### src/rtl/serial_tx_scheduler.sv
// Round-robin arbiter sharing one byte serializer among NREQ requesters,
// with a watchdog that abandons a transfer whose end pulse never arrives.
module serial_tx_scheduler #(
    parameter int NREQ    = 4,
    parameter int W       = 8,
    parameter int TIMEOUT = 15,
    parameter int IDW     = 2
) (
    input  logic              clk,
    input  logic              reset,
    input  logic [NREQ-1:0]   req,
    input  logic [NREQ*W-1:0] data_in,
    output logic [NREQ-1:0]   ack,
    output logic              timeout_err,
    output logic [IDW-1:0]    grant_id,
    output logic              busy,
    output logic [W-1:0]      ser_a,
    output logic              ser_begin,
    input  logic              ser_end
);

    localparam int WDW = 5;

    typedef enum logic [1:0] {IDLE, LAUNCH, WAIT, DONE} state_t;

    state_t         state, state_nxt;
    logic [IDW-1:0] ptr, ptr_nxt;
    logic [IDW-1:0] grant_id_nxt;
    logic [W-1:0]   ser_a_nxt;
    logic [WDW-1:0] wdog, wdog_nxt;
    logic           terr_nxt;
    logic [IDW-1:0] pick_idx;
    logic           pick_vld;
    logic [IDW-1:0] after_grant;

    // Scan offsets from the far end so the offset closest to ptr wins last.
    always_comb begin : rr_pick
        int             idx;
        logic [IDW-1:0] j;
        pick_vld = 1'b0;
        pick_idx = '0;
        idx      = 0;
        j        = '0;
        for (int i = NREQ - 1; i >= 0; i--) begin
            idx = int'(ptr) + i;
            if (idx >= NREQ) idx = idx - NREQ;
            j = IDW'(idx);
            if (req[j]) begin
                pick_vld = 1'b1;
                pick_idx = j;
            end
        end
    end

    assign after_grant = (grant_id == IDW'(NREQ - 1)) ? '0 : grant_id + 1'b1;

    always_comb begin
        state_nxt    = state;
        ptr_nxt      = ptr;
        grant_id_nxt = grant_id;
        ser_a_nxt    = ser_a;
        wdog_nxt     = wdog;
        terr_nxt     = 1'b0;
        case (state)
            IDLE: begin
                if (pick_vld) begin
                    grant_id_nxt = pick_idx;
                    ser_a_nxt    = data_in[int'(pick_idx)*W +: W];
                    state_nxt    = LAUNCH;
                end
            end
            LAUNCH: begin
                wdog_nxt  = '0;
                state_nxt = WAIT;
            end
            WAIT: begin
                wdog_nxt = wdog + 1'b1;
                // A late end pulse on the final watchdog cycle still completes.
                if (ser_end) begin
                    state_nxt = DONE;
                end else if (wdog == WDW'(TIMEOUT - 1)) begin
                    terr_nxt  = 1'b1;
                    ptr_nxt   = after_grant;
                    state_nxt = IDLE;
                end
            end
            DONE: begin
                ptr_nxt   = after_grant;
                state_nxt = IDLE;
            end
            default: state_nxt = IDLE;
        endcase
    end

    always_ff @(posedge clk or posedge reset) begin
        if (reset) begin
            state       <= IDLE;
            ptr         <= '0;
            grant_id    <= '0;
            ser_a       <= '0;
            wdog        <= '0;
            timeout_err <= 1'b0;
        end else begin
            state       <= state_nxt;
            ptr         <= ptr_nxt;
            grant_id    <= grant_id_nxt;
            ser_a       <= ser_a_nxt;
            wdog        <= wdog_nxt;
            timeout_err <= terr_nxt;
        end
    end

    assign ser_begin = (state == LAUNCH);
    assign busy      = (state != IDLE);

    always_comb begin
        ack = '0;
        if (state == DONE) ack[grant_id] = 1'b1;
    end

endmodule

### config.mk
export PLATFORM = ihp-sg13g2
export DESIGN_NAME = serial_tx_scheduler
export DESIGN_NICKNAME = d
export VERILOG_FILES = /design/src/rtl/serial_tx_scheduler.sv
export SDC_FILE = /design/constraint.sdc
export NUM_CORES = 1
export LEC_CHECK = 0
export BUFFER_PORTS_ARGS = -buffer_cell sg13g2_buf_2
export CORE_MARGIN = 25
export CORE_UTILIZATION = 35
export DETAILED_ROUTE_END_ITERATION = 7
export HOLD_SLACK_MARGIN = 0.08
export PLACE_DENSITY_LB_ADDON = 0.05
export REMOVE_ABC_BUFFERS = 1
export SLEW_MARGIN = 5
export SYNTH_ARGS = -nofsm -noshare
export SYNTH_HDL_FRONTEND = slang
export SYNTH_SLANG_ARGS = --single-unit
### constraint.sdc
create_clock -name clk -period 1.34 [get_ports clk]
set_clock_uncertainty 0.2 [all_clocks]
set_input_delay 0.067 -clock clk [delete_from_list [all_inputs] [get_ports clk]]
set_output_delay 0.067 -clock clk [all_outputs]
set_load 0.02 [all_outputs]
==> flow_metrics.tcl, run 1 <==
set metrics [dict create \
    p_per_area_mw_per_mm2 769.8 \
    overflow 0 \
    drc_errors 0 \
    metal3_length_um 3473 \
    worstPathCellList "nor4_2 -> buf_4 -> buf_1 -> o21ai_1 -> a21oi_1 -> or3_1" \
    dieArea_mm2 0.01852 \
    wl_metal4_um 403 \
    wl_per_cell_um 26.82 \
    drt-pass1-iter-count 4 \
    multiInputGateArea_mm2 0.001339 \
    ys_ff_latch 20 \
    design_area_mm2 0.003807 \
    layout_commonest_cell "buf_2" \
    hold_end "state[0]" \
    grt_pass1_vias 1756 \
    outcome "finished, final reports clean" \
    clock_sinks 20 \
    tightestPinTransition_ps 229.3 \
    die_h_um 136.1 \
    min-delay-start "req[1]" \
    end_kind "flop" \
    fmax_ghz 0.7745 \
    synthTopCellsByArea "dfrbpq_1, o21ai_1, nand3_1, buf_8, a21oi_1" \
    top_level_ports 56 \
    initial_core_util_pct 36.49 \
    grt_pass1_wl_um 11390 \
    syn_area_mm2 0.002593 \
    grt_max_degree 9 \
    reg2reg_depth 6 \
    crit_slowest_cell "nor4_2" \
    hold_slack_ps 107.7 \
    rsz0062_at_grt "yes" \
    layout_common_cells "buf_2, dlygate4sd3_1, o21ai_1" \
    core_area_mm2 0.007105 \
    syn_to_final_growth_pct 46.82 \
    taps 0 \
    place_area_mm2 0.003023 \
    seqCellArea_um2 983.4 \
    path_delay_family "simple AND/OR/NAND/NOR gates" \
    drtIter0Drc 73 \
    fin_crit_sh_pct 96.36 \
    clockBufferDepth 2 \
    cp.required_ps 1220 \
    ir_drop_mv 5.162 \
    clk_root_buffer_cell "buf_4" \
    routed_wl_um 7618 \
    fin_crit_ps 1291 \
    grt.total_usage_pct 5.633 \
    crit_arrival_ps 1170 \
    ant_nets 0 \
    yosys.area.top_type "dfrbpq_1" \
    startpoint "ptr[1]" \
    antenna_found_initial 0 \
    cts_tree "done" \
    hpwlAfterDp_um 5560 \
    crit_buf_inv 2 \
    nets 325 \
    vias_per_cell 5.884 \
    wl_metal2_um 3731 \
    clkTransAtPathRegs_ps 40 \
    rr_endpoint "ser_a[7]" \
    power_leakage_uw 0.2319 \
    insertion_delay_ps 190 \
    synthCells 175 \
    relSlewSlack_pct 90.85 \
    die-width_um 136.1 \
    numPortBuffers 55 \
    dr.max_layer_used "Metal5" \
    worstPathMaxFanout 7 \
    drv_slew 0 \
    ys_seq_area_share_pct 37.79 \
    whs_path_depth 6 \
    row_count 22 \
    fillerInstances 421 \
    drv_fanout 0 \
    antenna_cells 0 \
    drive_above_1_share_pct 28.87 \
    syn_area_per_cell_um2 14.82 \
    synth_top_cell_area_share_pct 37.79 \
    min_path_type "primary input to flop" \
    yosysUniqueCellTypes 26 \
    drv_cap 0 \
    hold_viol 0 \
    cp_slowest_stage_delay_ps 230 \
    htree_levels 2 \
    worstSetupPathType "flop to flop" \
    yosys_warnings 1 \
    startpoint_type "flop" \
    r2r_start "ptr[1]" \
    vias 1671 \
    finalSetupViolCount 0 \
    cts_made_buffers 5 \
    gp_congestion 0.5277 \
    r2r_slack_ps 50 \
]
-- synth_stat cells --
cell type and n:
o21ai_1 28, nand3b_1 1, or4_1 1, or2_1 5, nor2b_1 5, nand4_1 2
nor3_1 6, nor2b_2 1, a221oi_1 8, and2_1 9, inv_1 6, nand3_1 20
buf_1 2, dfrbpq_1 20, or3_1 8, xor2_1 1, buf_8 7, nor4_1 1
nand2b_1 3, nand2_1 7, and4_1 2, a21o_1 3, nor4_2 1, a21oi_1 15
nor2_1 8, buf_4 5
-- kinds of logic after synthesis --
kind of cell	count (synthesis)	synth area share, %
simple gates	80	29.67
compound gates	54	20.99
buf+inv	20	10.99
xor+xnor	1	0.5598
flops	20	37.79
-- worst register-to-register path, delay by kind of cell, from the launching register on --
| kind | cells | stage delay [ps] |
|---|---|---|
| buffers and inverters | 2 | 290 |
| AO/OA/AOI/OAI | 2 | 160 |
| AND/OR/NAND/NOR | 2 | 310 |
| flip-flops | 1 | 210 |
-- per-layer routing --
layer	up-vias	global-route usage [%]
Metal5	-	0
Metal4	2	0.5827
Metal3	46	9.217
Metal2	758	13.25
Metal1	865	-
-- worst max-delay path by stage --
stage / to / slack [ps] / depth (start not counted)
global route: ser_a[7] / -20 / 5
CTS: ser_a[7] / 9 / 6
global placement: ser_a[5] / 50 / 6
finish: ser_a[7] / 50 / 6
detailed placement: ser_a[4] / 7 / 6
floorplan: ser_a[0] / -130 / 5
-- registers in the layout, summed over array words and instances, names as in the netlist --
| register | flops |
|---|---|
| grant_id | 2 |
| ser_a | 8 |
| timeout_err | 1 |
| state | 2 |
| ptr | 2 |
| wdog | 5 |
-- power breakdown --
group,internal (µW),total [µW],switching (µW)
Sequential,1160,1280,123
Combinational,657,1380,724
Clock,137,271,133
Total,1950,2930,980
-- final cells by class --
| type | count | area share, % |
|---|---|---|
| Timing Repair Buffer | 118 | 36.22 |
| Multi-Input combinational cell | 135 | 35.18 |
| Sequential cell | 20 | 25.83 |
| Clock buffer | 5 | 1.907 |
| Inverter | 6 | 0.8580 |
-- stage by stage --
step / worst slack [ps] / TNS [ps] / utilization [%] / power, µW / std cells
3_3_place_gp: 51.18 / 0 / 42.54 / 2480 / 236
5_1_grt: -24.88 / -54.12 / 53.58 / 3141 / 284
2_1_floorplan: -127.1 / -985.5 / - / 1991 / 161
6_report: 48.81 / 0 / 53.58 / 2930 / 284
3_5_place_dp: 7.409 / 0 / 42.54 / 2504 / 236
4_1_cts: 8.746 / 0 / 52.17 / 2856 / 278
-- repair_timing --
item | 4_1_cts | 5_1_grt
setup buffers | 0 | 5
resized for setup | 2 | 12
setup endpoints to repair | 2 | 13
pin swaps | 0 | 9
endpoints found under the hold margin | 18 | 1
hold buffers | 37 | 1
(Power assumes the default switching activity.)
==> run 2: changes to the inputs <==
--- a/config.mk
+++ b/config.mk
@@ -5,10 +5,13 @@
 export SDC_FILE = /design/constraint.sdc
 export NUM_CORES = 1
 export LEC_CHECK = 0
+export ABC_AREA = 1
+export ABC_CLOCK_PERIOD_IN_PS = 1340
 export BUFFER_PORTS_ARGS = -buffer_cell sg13g2_buf_2
 export CORE_MARGIN = 25
 export CORE_UTILIZATION = 35
 export DETAILED_ROUTE_END_ITERATION = 7
+export GPL_ROUTABILITY_DRIVEN = 0
 export HOLD_SLACK_MARGIN = 0.08
 export PLACE_DENSITY_LB_ADDON = 0.05
 export REMOVE_ABC_BUFFERS = 1
==> run 2 against run 1 <==
The run now ends with setup timing unresolved. Via count down 5.7%. First-iteration DRC count fell by 29%. Worst hold slack got worse by 11 ps. Die area rose by 0.93%. Synthesized area is 1.5% higher. Utilization increased by 4.8 points. Sequential share of layout area shrank 2.2 points. Non-clock buffer count rose by 7. Cell count rose by 14%. Fmax is 9.0% lower. Largest power group unchanged. Highest routed layer is now Metal4.
==> flow_metrics.tcl, run 2 <==
set metrics [dict create \
    htree_levels 2 \
    largest_reg_flops 8 \
    clock_sinks 20 \
    initial_core_util_pct 36.82 \
    power_switching_uw 1500 \
    core_area_mm2 0.007145 \
    layout_common_cells "buf_2, dlygate4sd3_1, nand3_1" \
    drt-pass1-iter-count 4 \
    drive_above_1_share_pct 36.84 \
    routed_wl_um 6473 \
    dieArea_mm2 0.01869 \
    relSlewSlack_pct 92.87 \
    grt.total_usage_pct 4.776 \
    drv_slew 0 \
    combPwrFrac_pct 61.9 \
    die_h_um 136.7 \
    ys.flop_type "dfrbpq_1" \
    antenna_found_initial 0 \
    min-delay-start "wdog[4]" \
    cts_tree "done" \
    numPortBuffers 55 \
    cp.required_ps 1210 \
    syn_to_final_growth_pct 58.41 \
    grt_max_degree 9 \
    hpwlAfterDp_um 4891 \
    power_leakage_uw 0.2205 \
    tightestPinTransition_ps 178.8 \
    fin_crit_ps 1420 \
    largest_register "ser_a" \
    layout_commonest_cell "buf_2" \
    drv_fanout 0 \
    rsz0062_at_grt "yes" \
    grt_pass1_wl_um 9957 \
    insertion_delay_ps 180 \
    cts_made_buffers 5 \
    multiInputGateArea_mm2 0.001419 \
    r2r_start "ptr[0]" \
    syn_area_per_cell_um2 13.35 \
    worstPathMaxFanout 8 \
    vias 1575 \
    yosys_warnings 1 \
    overflow 0 \
    yosysUniqueCellTypes 22 \
    reg_top3 "ser_a (8), wdog (5)" \
    clkTransAtPathRegs_ps 40 \
    outcome "finished, violations left" \
    clk_root_buffer_cell "buf_4" \
    min_path_type "flop to flop" \
    taps 0 \
    power_frac_seq_pct 31.8 \
    ant_nets 0 \
    synthTopCellsByArea "dfrbpq_1, nand3_1, nand2_1, nand2b_2, inv_1" \
    end_kind "flop" \
    vias_per_cell 4.876 \
    hold_slack_ps 96.25 \
    fillerInstances 407 \
    violations "setup timing" \
    setup_ws_ps -79.52 \
    ys_ff_latch 20 \
    power_frac_clock_pct 6.3 \
    ys_top_cells_by_count "nand2_1, nand3_1, inv_1, dfrbpq_1, nand2b_2" \
    crit_buf_inv 4 \
    ys_seq_area_share_pct 37.24 \
    grt_pass1_vias 1722 \
    die-width_um 136.7 \
    seqCellArea_um2 983.4 \
    ir_drop_mv 20.95 \
    top_level_ports 56 \
    synthCells 197 \
    cp_slowest_stage_delay_ps 200 \
    p_per_area_mw_per_mm2 992.8 \
    wl_per_cell_um 20.04 \
    wl_metal4_um 105 \
    finalSetupViolCount 9 \
    drtIter0Drc 52 \
    path_delay_family "simple AND/OR/NAND/NOR gates" \
    swShare_pct 36.26 \
    instances_no_fill 323 \
    row_count 22 \
    clockBufferDepth 2 \
    utilization_pct 58.33 \
    wl_metal2_um 3332 \
    synth_most_common_cell "nand2_1" \
    worstPathCellList "buf_8 -> xnor2_1 -> nand2_2 -> buf_2 -> inv_2 -> a22oi_1 -> nand2_2 -> inv_4 -> nor2_2 -> nand3_1 -> nand3_1" \
    drv_cap 0 \
    startpoint "ptr[0]" \
    crit_slowest_cell "dfrbpq_2" \
    metal3_length_um 3034 \
    synth_top_cell_area_share_pct 37.24 \
    yosys.area.top_type "dfrbpq_1" \
    startpoint_type "flop" \
    worstSetupPathType "flop to flop" \
    placedCellCount 282 \
    nets 364 \
    hold_viol 0 \
    fin_crit_sh_pct 105.9 \
    drc_errors 0 \
    crit_arrival_ps 1290 \
    intPower_uw 2637 \
    antenna_cells 0 \
    fmax_ghz 0.7045 \
    syn_area_mm2 0.002631 \
]
[run 2: layer usage]
metal   vias up  share of wire [%]  global-route usage, %
Metal5        -                  0                      0
Metal4        0                1.6                      0
Metal1      896                  -                      -
Metal3       24                 47                  8.398
Metal2      655                 51                  10.97
[run 2: path summary, 6_finish.rpt]
check                            to  slack, ps  cells past startpoint
min in group asynchronous  ser_a[7]        380                      3
min                         wdog[4]        100                      1
max in group asynchronous   wdog[3]        330                      4
max reg2reg                ser_a[2]        -80                     11
min reg2reg                 wdog[4]        100                      1
max                        ser_a[2]        -80                     11
[run 2: what timing repair did]
item	4_1_cts	5_1_grt
gates resized for setup	14	10
hold buffers	34	0
hold endpoints to repair	17	0
setup endpoints to repair	9	10
setup buffers	2	2
pin swaps	13	13
[run 2: worst register-to-register path: stages (launching register included)]
cell      delay (ps)
dfrbpq_2         200
buf_8             90
xnor2_1          120
nand2_2           90
buf_2             90
inv_2             20
a22oi_1           60
nand2_2           70
inv_4             40
nor2_2           150
nand3_1          120
nand3_1           60
[run 2: per-stage QoR]
step / instance area (µm²) / setup TNS, ps / power [µW] / setup slack (ps)
6_report: 4168 / -583.9 / 4138 / -79.52
3_3_place_gp: 3375 / -683.7 / 3445 / -86.94
5_1_grt: 4168 / -1515 / 4453 / -188.8
4_1_cts: 4090 / -285.1 / 3968 / -41.78
3_5_place_dp: 3375 / -755.6 / 3439 / -102.6
2_1_floorplan: 2529 / -2029 / 2516 / -248.5
[run 2: area by class of cell]
type                            instances  share of cell area [%]
Sequential cell                        20                   23.60
Timing Repair Buffer                  125                   36.26
Clock buffer                            5                   1.741
Multi-Input combinational cell        146                   34.04
Inverter                               27                   4.354
[run 2: power by group through the flow]
| stage | Sequential, µW | Combinational, µW | Clock, µW |
|---|---|---|---|
| global route | 1340 | 2820 | 288 |
| detailed placement | 1320 | 2120 | 0 |
| floorplan | 1400 | 1120 | 0 |
| global placement | 1320 | 2120 | 0 |
| CTS | 1320 | 2380 | 270 |
| finish | 1320 | 2560 | 261 |
[run 2: cell families (layout without fill, tap and decap cells)]
logic type,after synthesis,after routing,share of synthesized area (%)
compound gates,11,11,3.861
simple gates,132,132,47.10
flops,20,20,37.24
xor+xnor,3,3,1.655
buf+inv,31,157,10.14
